File: src/rtl/gate_sweep_pkg.sv
// Shared types and constants for the gate-unit self-test sweep.
// Pure declarations; no timing of its own.
// No flow control; consumers use these values combinationally.
package gate_sweep_pkg;

  typedef enum logic [2:0] {
    ST_IDLE,
    ST_DRIVE,
    ST_SETTLE,
    ST_SAMPLE,
    ST_DONE
  } state_e;

  localparam int GATE_W      = 7;
  localparam int GATE_AND    = 0;
  localparam int GATE_OR     = 1;
  localparam int GATE_NOR    = 2;
  localparam int GATE_NOT    = 3;
  localparam int GATE_NAND   = 4;
  localparam int GATE_XNOR   = 5;
  localparam int GATE_XOR    = 6;
  localparam int NUM_VECTORS = 4;

  // Golden truth-table row for one (a, b) stimulus; NOT only looks at a.
  function automatic logic [GATE_W-1:0] gate_expected(input logic a, input logic b);
    logic [GATE_W-1:0] e;
    e            = '0;
    e[GATE_AND]  = a & b;
    e[GATE_OR]   = a | b;
    e[GATE_NOR]  = ~(a | b);
    e[GATE_NOT]  = ~a;
    e[GATE_NAND] = ~(a & b);
    e[GATE_XNOR] = ~(a ^ b);
    e[GATE_XOR]  = a ^ b;
    return e;
  endfunction

endpackage

File: src/rtl/gate_expect.sv
// Expected gate-unit outputs for the currently driven (a, b) stimulus.
// Purely combinational, zero cycles.
// No flow control; output follows inputs continuously.
module gate_expect
  import gate_sweep_pkg::*;
(
  input  logic              a_i,
  input  logic              b_i,
  output logic [GATE_W-1:0] expected_o
);

  assign expected_o = gate_expected(a_i, b_i);

endmodule

File: src/rtl/gate_sweep_ctrl.sv
// Sequences all four a/b vectors into the gate unit, settles, samples and scores them.
// done pulses NUM_PASSES*4*(SETTLE_CYC+2) edges after the edge that accepts start.
// start is ignored while busy; abort returns to IDLE next edge with results frozen.
module gate_sweep_ctrl
  import gate_sweep_pkg::*;
#(
  parameter int SETTLE_CYC = 4,
  parameter int NUM_PASSES = 1,
  parameter int ERR_W      = 8
) (
  input  logic              clk,
  input  logic              rst_n,
  input  logic              start,
  input  logic              abort,
  input  logic [GATE_W-1:0] gate_in,
  output logic              a_out,
  output logic              b_out,
  output logic              busy,
  output logic              done,
  output logic              pass,
  output logic [ERR_W-1:0]  err_count,
  output logic [3:0]        fail_vec
);

  localparam logic [7:0] SETTLE_LOAD = 8'(SETTLE_CYC - 1);
  localparam logic [3:0] PASS_LAST   = 4'(NUM_PASSES - 1);
  localparam logic [1:0] IDX_LAST    = 2'(NUM_VECTORS - 1);

  state_e             state_q;
  logic [1:0]         idx_q;
  logic [3:0]         pass_cnt_q;
  logic [7:0]         settle_q;
  logic               a_q, b_q, busy_q, done_q, pass_q;
  logic [ERR_W-1:0]   err_q;
  logic [ERR_W-1:0]   err_d;
  logic [3:0]         fail_q;
  logic [GATE_W-1:0]  exp_vec;
  logic               mismatch;

  // Expected row is derived from the registered stimulus actually on the wire.
  gate_expect u_expect (
    .a_i       (a_q),
    .b_i       (b_q),
    .expected_o(exp_vec)
  );

  // One error per bad vector sample, regardless of how many gate bits are wrong.
  always_comb begin
    mismatch = (gate_in != exp_vec);
    err_d    = (err_q == {ERR_W{1'b1}}) ? err_q : err_q + 1'b1;
  end

  // Sweep FSM with all outputs registered; abort overrides everything outside IDLE.
  always_ff @(posedge clk or negedge rst_n) begin
    if (!rst_n) begin
      state_q    <= ST_IDLE;
      idx_q      <= '0;
      pass_cnt_q <= '0;
      settle_q   <= '0;
      a_q        <= 1'b0;
      b_q        <= 1'b0;
      busy_q     <= 1'b0;
      done_q     <= 1'b0;
      pass_q     <= 1'b0;
      err_q      <= '0;
      fail_q     <= '0;
    end else begin
      done_q <= 1'b0;
      if (state_q != ST_IDLE && abort) begin
        state_q <= ST_IDLE;
        busy_q  <= 1'b0;
        a_q     <= 1'b0;
        b_q     <= 1'b0;
      end else begin
        case (state_q)
          ST_IDLE: begin
            if (start && !abort) begin
              state_q    <= ST_DRIVE;
              busy_q     <= 1'b1;
              err_q      <= '0;
              fail_q     <= '0;
              pass_q     <= 1'b0;
              idx_q      <= '0;
              pass_cnt_q <= '0;
            end
          end
          ST_DRIVE: begin
            a_q      <= idx_q[0];
            b_q      <= idx_q[1];
            settle_q <= SETTLE_LOAD;
            state_q  <= ST_SETTLE;
          end
          ST_SETTLE: begin
            if (settle_q == 8'd0) begin
              state_q <= ST_SAMPLE;
            end else begin
              settle_q <= settle_q - 8'd1;
            end
          end
          ST_SAMPLE: begin
            if (mismatch) begin
              err_q         <= err_d;
              fail_q[idx_q] <= 1'b1;
            end
            if (idx_q != IDX_LAST) begin
              idx_q   <= idx_q + 2'd1;
              state_q <= ST_DRIVE;
            end else if (pass_cnt_q != PASS_LAST) begin
              idx_q      <= '0;
              pass_cnt_q <= pass_cnt_q + 4'd1;
              state_q    <= ST_DRIVE;
            end else begin
              done_q  <= 1'b1;
              state_q <= ST_DONE;
            end
          end
          ST_DONE: begin
            pass_q  <= (err_q == '0);
            a_q     <= 1'b0;
            b_q     <= 1'b0;
            busy_q  <= 1'b0;
            state_q <= ST_IDLE;
          end
          default: begin
            state_q <= ST_IDLE;
          end
        endcase
      end
    end
  end

  assign a_out     = a_q;
  assign b_out     = b_q;
  assign busy      = busy_q;
  assign done      = done_q;
  assign pass      = pass_q;
  assign err_count = err_q;
  assign fail_vec  = fail_q;

endmodule

File: config.mk
export PLATFORM = asap7
export DESIGN_NAME = gate_sweep_ctrl
export DESIGN_NICKNAME = d
export VERILOG_FILES = /design/src/rtl/gate_sweep_pkg.sv /design/src/rtl/gate_expect.sv /design/src/rtl/gate_sweep_ctrl.sv
export SDC_FILE = /design/constraint.sdc
export NUM_CORES = 1
export LEC_CHECK = 0
export ABC_AREA = 1
export BUFFER_PORTS_ARGS = -buffer_cell BUFx3_ASAP7_75t_R
export CAP_MARGIN = 10
export CELL_PAD_IN_SITES_DETAIL_PLACEMENT = 0
export CELL_PAD_IN_SITES_GLOBAL_PLACEMENT = 1
export CORE_ASPECT_RATIO = 1.4
export CORE_UTILIZATION = 47
export CORNER = BC
export CTS_CLUSTER_DIAMETER = 50
export DETAILED_ROUTE_END_ITERATION = 7
export PLACE_DENSITY_LB_ADDON = 0.1
export SLEW_MARGIN = 30
export SYNTH_ARGS = -nofsm -noshare
export SYNTH_HDL_FRONTEND = slang
export SYNTH_SLANG_ARGS = --single-unit
File: constraint.sdc
# times in ps, capacitances in fF
create_clock -name clk -period 240 [get_ports clk]
set_input_delay 24 -clock clk [delete_from_list [all_inputs] [get_ports clk]]
set_output_delay 24 -clock clk [all_outputs]
set_load 1 [all_outputs]
==> flow_metrics.tcl, run 1 <==
set metrics [dict create \
    critPathRequiredTime_ps 266 \
    crit_type "reg2reg" \
    power.share.switching_pct 48.56 \
    power_frac_clock_pct 11.0 \
    cts_num_sinks 34 \
    grt_max_degree 35 \
    port-buffer-count 27 \
    fin_cells 418 \
    nets 354 \
    layout_commonest_cell "NAND2x1" \
    start_util_pct 48.49 \
    dieArea_um2 113.6 \
    vias_per_cell 5.624 \
    status "complete, no violations" \
    track_usage_pct 7.297 \
    switchingPower_uw 568.7 \
    antenna_cells 0 \
    sequentialPowerShare_pct 32.1 \
    area_growth_pct 18.76 \
    min_period_ps 219.7 \
    numCtsBuffers 5 \
    m2Wirelength_um 208 \
    root_buffer "BUFx2" \
    drtPass1Iterations 2 \
    dpl.cell_count 408 \
    cp-end-kind "flip-flop" \
    internal-power_uw 602.3 \
    fin_tns_setup_ps 0 \
    slew_violations 0 \
    synth_area_um2 35.05 \
    cap_viol_max_count 0 \
    coreArea_um2 72.29 \
    drt-wirelength-per-cell_um 1.507 \
    clockBufferDepth 2 \
    crit_arrival_ps 245 \
    dp_hpwl_um 498.9 \
    cts_tree "built" \
    wl_m3_um 375 \
    synth_warnings 1 \
    ys_types 28 \
    syn_area_per_cell_um2 0.1270 \
    ir_worst_vdd_uv 4698 \
    wl_um 630 \
    critPathLaunchType "flip-flop" \
    row_count 37 \
    cts_max_level 2 \
    max-slew-margin-rel_pct 72.50 \
    fp.dieH_um 12.22 \
    ant_nets 0 \
    worstMarginPinSlew_ps 87.99 \
    insertion_delay_ps 39 \
    synth_seq_cells 34 \
    power_density_mw_per_mm2 28130 \
    worstPathMaxFanout 12 \
    finalHoldViolCount 0 \
    drt_iter0_drc 33 \
    final-setup-viol-count 0 \
    timing.final.crit_share_pct 91.53 \
    fmax_ghz 4.552 \
    leakage_uw 0.02048 \
    final_cell_mix "56 x NAND2x1, 43 x INVx1, 34 x DFFASRHQNx1, 34 x TIEHIx1" \
    drive_above_1_share_pct 23.26 \
    synth_cells 276 \
    drcViolationCount 0 \
    hold_path_class "in2reg" \
    clkSlewWorstSetupHoldPaths_ps 25 \
    ys_seq_area_share_pct 36.77 \
    grt_pass1_vias 2357 \
    skew_ps 3.333 \
    grt_overflow_total 0 \
    finalWeightedCongestion 0.5333 \
    via_count 2351 \
    dieWidth_um 9.298 \
    grt_pass1_wl_mm 1.055 \
    io_pins 28 \
    rsz0062_at_grt "false" \
    p_comb_share_pct 56.9 \
    wl_m4_um 22 \
    cts_setup_buffers 0 \
]
Yosys cell counts:
cell         number  area [um2]
DFFASRHQNx1      34       12.89
BUFx6f            1      0.1458
AO21x1           14       1.225
NOR3x1            4      0.6415
OR2x2             1     0.08748
OR4x1             1      0.1021
NAND2x1          56       4.899
OA21x2           15       1.531
INVx2             5      0.2916
NAND3x1           9       1.443
OR5x1             1      0.1166
AND2x4            1      0.1458
NAND2x2           4      0.5832
BUFx3             2      0.1750
INVx1            43       1.881
NOR2x1           29       2.537
TIEHIx1           1     0.04374
NOR2x2            3      0.4374
AOI211x1          2      0.3499
NAND3x2           1      0.2916
XOR2x2            2      0.3208
OAI21x1          13       1.516
INVx3             1     0.07290
AND4x1            1      0.1021
AND3x1            8      0.6998
AND2x2            8      0.6998
AOI21x1          15       1.750
BUFx2             1     0.07290
power groups by stage:
stage | Clock (uW) | Sequential, uW | Combinational [uW]
finish | 129 | 376 | 666
global placement | 0 | 382 | 667
global route | 139 | 382 | 700
CTS | 131 | 376 | 672
detailed placement | 0 | 383 | 669
floorplan | 0 | 373 | 566
worst max-delay path: stages, from the launching register on:
cell         delay [ps]
DFFASRHQNx1          58
INVx3                14
NOR2x2               10
NAND2x2              23
NOR3x1               15
NAND2x1              14
INVx1                 9
AOI21x1               9
BUFx3                27
NOR2x1               14
AOI21x1              10
kinds of logic (layout without fill, tap and decap cells):
| family | after synthesis | after routing | synth area share [%] |
|---|---|---|---|
| flops | 34 | 34 | 36.77 |
| compound gates | 59 | 59 | 18.18 |
| buf+inv | 53 | 88 | 7.529 |
| other cells | 1 | 34 | 0.1248 |
| simple gates | 127 | 127 | 36.48 |
| xor+xnor | 2 | 2 | 0.9151 |
per-layer routing:
metal | GRT usage, % | part of all wire [%] | up-vias
M1 | - | - | 962
M2 | 12.57 | 33 | 1301
M3 | 17.81 | 60 | 61
M4 | 1.935 | 3.5 | 27
M5 | 2.723 | 3.8 | 0
M6 | 0 | 0 | 0
M7 | 0 | 0 | -
timing repair:
action                    4_1_cts  5_1_grt
hold buffers                    1        1
resized for setup               0        0
hold endpoints to repair       34        3
sequential cells by signal (all words and copies together), names as in the netlist, 2 cells and up:
signal      count
idx_q           2
fail_vec        4
err_count       8
pass_cnt_q      4
state_q         3
settle_q        8
final timing paths:
path | startpoint | endpoint | slack, ps | cells past startpoint
setup / recovery | state_q[2]$_DFFE_PN0P_ | err_count[6]$_DFFE_PN0P_ | 20 | 10
hold reg to reg | fail_vec[0]$_DFFE_PN0P_ | fail_vec[0]$_DFFE_PN0P_ | 40 | 1
hold / removal | abort | state_q[0]$_DFFE_PN0P_ | 9 | 3
max in group asynchronous | rst_n | err_count[5]$_DFFE_PN0P_ | 202 | 3
setup reg to reg | state_q[2]$_DFFE_PN0P_ | err_count[6]$_DFFE_PN0P_ | 20 | 10
min in group asynchronous | rst_n | settle_q[0]$_DFFE_PN0P_ | 11 | 3
stage by stage:
step	setup WS [ps]	cell area (um2)	power [uW]	utilization, %	hold slack, ps
floorplan	39.21	36.49	939.5	-	7.097
global placement	21.48	40.79	1049	56.43	35.92
detailed placement	22.76	40.79	1051	56.43	36.23
CTS	19.71	41.55	1179	57.48	1.980
global route	8.590	41.63	1221	57.58	7.271
finish	20.34	41.63	1171	57.58	9.038
area by class of cell:
class | instances | area (um2)
tap | 74 | 2.158
clock buffer | 6 | 0.5395
fill | 451 | 30.66
inverter | 49 | 2.245
sequential | 34 | 12.89
multi-input combinational | 188 | 19.48
timing repair buffer | 31 | 2.683
clock inverter | 2 | 0.1458
tie | 34 | 1.487
Power figures use the tool's default switching activity.
==> run 2: changes to the inputs <==
--- a/config.mk
+++ b/config.mk
@@ -14,8 +14,9 @@
 export CORE_UTILIZATION = 47
 export CORNER = BC
 export CTS_CLUSTER_DIAMETER = 50
+export CTS_CLUSTER_SIZE = 28
 export DETAILED_ROUTE_END_ITERATION = 7
-export PLACE_DENSITY_LB_ADDON = 0.1
+export PLACE_DENSITY_LB_ADDON = 0.3
 export SLEW_MARGIN = 30
 export SYNTH_ARGS = -nofsm -noshare
 export SYNTH_HDL_FRONTEND = slang
==> run 2 against run 1 <==
Net effect: combinational power up 0.8%; worst setup slack worse by 3.0 ps; design area up 0.42%; count of clock-buffer cells in the layout up 2.
==> flow_metrics.tcl, run 2 (synthesized netlist as in run 1, its figures left out) <==
set metrics [dict create \
    cpMostUsedCell "AOI21x1" \
    final-setup-viol-count 0 \
    max-slew-margin-rel_pct 72.29 \
    insertion_delay_ps 39 \
    dp_hpwl_um 490.7 \
    worstPathMaxFanout 12 \
    cts_resized 0 \
    via_count 2370 \
    internal-power_uw 633.6 \
    slowest_stage "DFFASRHQNx1" \
    grt_pass1_vias 2280 \
    drt_iter0_drc 28 \
    fin_cells 418 \
    drcViolationCount 0 \
    grt_max_degree 35 \
    grt_overflow_total 0 \
    pre_cts_ws_ps 24.97 \
    io_pins 28 \
    drt-wirelength-per-cell_um 1.476 \
    slew_violations 0 \
    vias_per_cell 5.670 \
    cp_num_buf_inv 3 \
    fin_tns_setup_ps 0 \
    crit_chain "INVx3 -> NOR2x2 -> NAND2x2 -> NOR3x1 -> NAND2x1 -> INVx1 -> AOI21x1 -> BUFx3 -> NOR2x1 -> AOI21x1" \
    cts_num_sinks 34 \
    final.setup.worst_slack_ps 17.38 \
    leakage_uw 0.02068 \
    fp.dieH_um 12.22 \
    sequentialPowerShare_pct 31.4 \
    hold_path_class "in2async" \
    track_usage_pct 7.048 \
    finalHoldViolCount 0 \
    p_comb_share_pct 56.0 \
    numCtsBuffers 5 \
    critical_path.top_delay_family "simple AND/OR/NAND/NOR gates" \
    drive_above_1_share_pct 23.26 \
    slowest_delay_ps 57 \
    skew_ps 4.064 \
    coreArea_um2 72.29 \
    fillers 453 \
    worstMarginPinSlew_ps 88.66 \
    ant_nets 0 \
    status "complete, no violations" \
    wl_um 617 \
    use_m3_pct 16.80 \
    start_util_pct 48.49 \
    gr-max-usage-layer "M3" \
    drtPass1Iterations 4 \
    switchingPower_uw 565.0 \
    fmax_ghz 4.492 \
    cts_setup_buffers 0 \
    m2_usage_pct 12.68 \
    area_growth_pct 19.26 \
    dpl.cell_count 409 \
    crit_type "reg2reg" \
    root_buffer "BUFx2" \
    power_density_mw_per_mm2 28670 \
    clockBufferDepth 2 \
    cts_max_level 2 \
    finalWeightedCongestion 0.5689 \
    port-buffer-count 27 \
    critPathRequiredTime_ps 265 \
    power_frac_clock_pct 12.7 \
    nets 354 \
    cts_tree "built" \
    cap_viol_max_count 0 \
    power.share.switching_pct 47.14 \
    timing.final.crit_share_pct 92.76 \
    hold_buffers 1 \
    crit_arrival_ps 247 \
    rsz0062_at_grt "false" \
    final_core_util_pct 57.83 \
    dieWidth_um 9.298 \
    antenna_cells 0 \
    row_count 37 \
    grt_pass1_wl_mm 1.019 \
    final_cell_mix "56 x NAND2x1, 43 x INVx1, 34 x DFFASRHQNx1, 34 x TIEHIx1, 30 x BUFx3" \
    min_period_ps 222.6 \
    clkSlewWorstSetupHoldPaths_ps 24 \
    dieArea_um2 113.6 \
    critPathLaunchType "flip-flop" \
    gr-usage-m4_pct 1.899 \
    ir_worst_vdd_uv 5463 \
    layout_commonest_cell "NAND2x1" \
    cp-end-kind "flip-flop" \
]
## run 2: path summary, 6_finish.rpt
check                                        startpoint                        to  slack (ps)  depth (start not counted)
worst max-delay path             state_q[2]$_DFFE_PN0P_  err_count[6]$_DFFE_PN0P_          17                         10
worst min-delay path                              rst_n   settle_q[2]$_DFFE_PN0P_        0.04                          2
worst max register to register   state_q[2]$_DFFE_PN0P_  err_count[6]$_DFFE_PN0P_          17                         10
worst min register to register  fail_vec[2]$_DFFE_PN0P_   fail_vec[2]$_DFFE_PN0P_          40                          1
max in group asynchronous                         rst_n  err_count[5]$_DFFE_PN0P_         213                          2
min in group clk                                  abort    state_q[0]$_DFFE_PN0P_          11                          3
## run 2: final cells by class
cell class	count	area, um2	share of cell area, %
clock buffers	8	0.8456	2.023
inverters	49	2.245	5.371
multi-input cells	188	19.48	46.60
flip-flops and latches	34	12.89	30.83
well taps	74	2.158	5.162
tie cells	34	1.487	3.558
repair buffers	31	2.697	6.453
## run 2: metal layers
layer  vias up  wire length [um]
M7           -                 0
M6           0                 0
M5           0                21
M4          27                33
M3          68               361
M2        1313               201
M1         962                 -
## run 2: metrics by stage
stage               area [um2]  hold slack, ps  power, uW
global placement         40.88           36.58       1053
detailed placement       40.88           36.28       1056
CTS                      41.80           3.408       1208
finish                   41.80         0.04022       1199
global route             41.80          0.4697       1249
floorplan                36.49           7.097      939.5
## run 2: power groups by stage
| stage | sequential (uW) | combinational [uW] | clock [uW] |
|---|---|---|---|
| after floorplan | 373 | 566 | 0 |
| after global placement | 382 | 671 | 0 |
| after detailed placement | 383 | 674 | 0 |
| after CTS | 376 | 676 | 156 |
| after global routing | 382 | 707 | 161 |
| final | 376 | 671 | 152 |
==> run 3: changes to the inputs <==
--- a/config.mk
+++ b/config.mk
@@ -5,7 +5,6 @@
 export SDC_FILE = /design/constraint.sdc
 export NUM_CORES = 1
 export LEC_CHECK = 0
-export ABC_AREA = 1
 export BUFFER_PORTS_ARGS = -buffer_cell BUFx3_ASAP7_75t_R
 export CAP_MARGIN = 10
 export CELL_PAD_IN_SITES_DETAIL_PLACEMENT = 0
==> constraint.sdc (replaced) <==
# times in ps, capacitances in fF
create_clock -name clk -period 240 [get_ports clk]
set_input_delay 60 -clock clk [delete_from_list [all_inputs] [get_ports clk]]
set_output_delay 60 -clock clk [all_outputs]
set_load 1 [all_outputs]
==> run 3 against run 2 <==
Net effect: largest cell class unchanged; total power decreased by 29%; highest routed layer unchanged; wire length decreased by 7.1%; sequential cell count unchanged; via count decreased by 0.21%.
==> flow_metrics.tcl, run 3 <==
set metrics [dict create \
    status "complete, no violations" \
    power.share.switching_pct 41.70 \
    power_frac_clock_pct 13.2 \
    timing.final.crit_share_pct 91.63 \
    nets 308 \
    wl_m4_um 34 \
    post-synth-top-area-cell "DFFASRHQNx1" \
    root_buffer "BUFx2" \
    wl_m3_um 317 \
    cts_resized 0 \
    skew_ps 2.815 \
    area_growth_pct 20.06 \
    ys_types 36 \
    fin_cells 366 \
    synth_seq_cells 34 \
    slowest_stage "DFFASRHQNx1" \
    path_depth 7 \
    grt_pass1_vias 2247 \
    final-setup-viol-count 0 \
    async_reset_ff_share_pct 100.0 \
    cap_viol_max_count 0 \
    fillers 378 \
    syn_area_per_cell_um2 0.1343 \
    grt_max_degree 35 \
    coreArea_um2 64.30 \
    start_util_pct 48.05 \
    power_density_mw_per_mm2 22960 \
    via_count 2365 \
    vias_per_cell 6.462 \
    worstMarginPinSlew_ps 81.69 \
    cts_max_level 2 \
    cts_tree "built" \
    cp-end-kind "flip-flop" \
    crit_type "reg2reg" \
    switchingPower_uw 355.1 \
    antenna_cells 0 \
    drive_above_1_share_pct 27.70 \
    synth_warnings 1 \
    route.top_layer_used "M5" \
    port-buffer-count 27 \
    netlist_top_cells_area "DFFASRHQNx1 42%, INVx1 4.8%, AND3x1 4.5%, AO21x1 4.5%, OR3x1 4.5%" \
    fin_tns_setup_ps 0 \
    crit_arrival_ps 244 \
    hold_buffers 0 \
    finish.instance_area_um2 37.09 \
    critPathLaunchType "flip-flop" \
    ir_worst_vdd_uv 3948 \
    slowest_delay_ps 64 \
    drt-wirelength-per-cell_um 1.566 \
    grt_overflow_total 0 \
    dieArea_um2 102.6 \
    sequentialPowerShare_pct 37.0 \
    ys_seq_area_share_pct 41.72 \
    fp.dieH_um 11.59 \
    drtPass1Iterations 4 \
    final_cell_mix "39 x BUFx3, 34 x INVx1, 34 x DFFASRHQNx1, 34 x TIEHIx1" \
    hold_slack_ps 30.39 \
    synth_top_flop_cell "DFFASRHQNx1" \
    p_comb_share_pct 49.8 \
    slew_violations 0 \
    drt_iter0_drc 57 \
    layout_commonest_cell "BUFx3" \
    numCtsBuffers 5 \
    dieWidth_um 8.852 \
    ant_nets 0 \
    track_usage_pct 7.110 \
    fmax_ghz 4.547 \
    leakage_uw 0.01905 \
    dpl.cell_count 360 \
    m2Wirelength_um 199 \
    r2r_cells 7 \
    max-slew-margin-rel_pct 74.47 \
    insertion_delay_ps 37 \
    worstPathMaxFanout 7 \
    grt_pass1_wl_um 958 \
    finalWeightedCongestion 0.5189 \
    yosys-top-cells-count "34 x DFFASRHQNx1, 34 x INVx1, 16 x AND3x1, 16 x AO21x1, 16 x OR3x1" \
    pre_cts_ws_ps 21.97 \
    hold_path_class "in2async" \
    placement.cell_area_um2 36.55 \
    critical_path.top_delay_family "compound AO/OA/AOI/OAI gates" \
    synth_area_um2 30.90 \
    final.setup.worst_slack_ps 20.10 \
    clockBufferDepth 2 \
    synth_top_area_share_pct 41.72 \
    rsz0062_at_grt "false" \
    drcViolationCount 0 \
    wl_um 573 \
    critPathRequiredTime_ps 264 \
    internal-power_uw 496.4 \
    finalHoldViolCount 0 \
    crit_chain "INVx3 -> OA211x2 -> OAI21x1 -> AOI221x1 -> BUFx3 -> OR4x1 -> AOI21x1" \
    dp_hpwl_um 437.5 \
    cts_num_sinks 34 \
    clkSlewWorstSetupHoldPaths_ps 21 \
    min_period_ps 219.9 \
    io_pins 28 \
    synth_cells 230 \
    row_count 35 \
    cp_num_buf_inv 2 \
    cts_setup_buffers 0 \
]
run 3: cell count changes in the layout (fill, tap and decap cells not counted), sizes merged, moves of 5 or more:
| cell | previous run | this run |
|---|---|---|
| OR3 | 0 | 19 |
| NAND3 | 10 | 0 |
| OAI22 | 0 | 7 |
| INV | 49 | 35 |
| OR2 | 1 | 7 |
| NOR2 | 32 | 6 |
| AOI21 | 15 | 8 |
| AND4 | 1 | 6 |
| NAND2 | 60 | 10 |
| AND3 | 8 | 16 |
| BUF | 39 | 45 |
| OR4 | 1 | 12 |
| OA211 | 0 | 5 |
run 3: cells by family after synthesis:
family | synth area share [%]
AND/OR/NAND/NOR | 25.48
AO/OA/AOI/OAI | 23.60
buffers and inverters | 9.061
flip-flops | 41.72
other | 0.1416
run 3: path summary, 6_finish.rpt:
path | to | start | slack [ps]
setup / recovery | fail_vec[2]$_DFFE_PN0P_ | a_out$_DFFE_PN0P_ | 20
hold / removal | settle_q[6]$_DFFE_PN0P_ | rst_n | 30
max in group asynchronous | pass_cnt_q[1]$_DFFE_PN0P_ | rst_n | 192
setup reg to reg | fail_vec[2]$_DFFE_PN0P_ | a_out$_DFFE_PN0P_ | 20
min in group clk | fail_vec[2]$_DFFE_PN0P_ | fail_vec[2]$_DFFE_PN0P_ | 40
hold reg to reg | fail_vec[2]$_DFFE_PN0P_ | fail_vec[2]$_DFFE_PN0P_ | 40
run 3: cell type report:
cell class / count / area, um2 / area share (%)
Tap cell: 70 / 2.041 / 5.503
Timing Repair Buffer: 39 / 3.412 / 9.198
Sequential cell: 34 / 12.89 / 34.75
Tie cell: 34 / 1.487 / 4.009
Clock buffer: 6 / 0.5395 / 1.454
Inverter: 35 / 1.560 / 4.206
Multi-Input combinational cell: 148 / 15.16 / 40.88
run 3: power by group through the flow:
stage | registers (uW) | clock network (uW) | logic (uW)
final | 315 | 113 | 424
after global routing | 320 | 120 | 445
after CTS | 315 | 116 | 425
after detailed placement | 321 | 0 | 423
after global placement | 320 | 0 | 422
after floorplan | 295 | 0 | 376
run 3: metal layers:
metal  up-vias  global-route usage [%]
M1         904                       -
M2        1338                   13.71
M3         101                   16.22
M4          22                   1.816
M5           0                   2.509
M6           0                       0
M7           -                       0
run 3: worst register-to-register path, stage delays in order, from the launching register on:
cell,delay [ps]
DFFASRHQNx1,64
INVx3,14
OA211x2,32
OAI21x1,12
AOI221x1,20
BUFx3,26
OR4x1,30
AOI21x1,10
run 3: metrics by stage:
stage / total power, uW / utilization, %
floorplan: 670.9 / -
global placement: 742.1 / 56.85
detailed placement: 744.1 / 56.85
CTS: 855.5 / 57.69
global route: 885.0 / 57.69
finish: 851.6 / 57.69
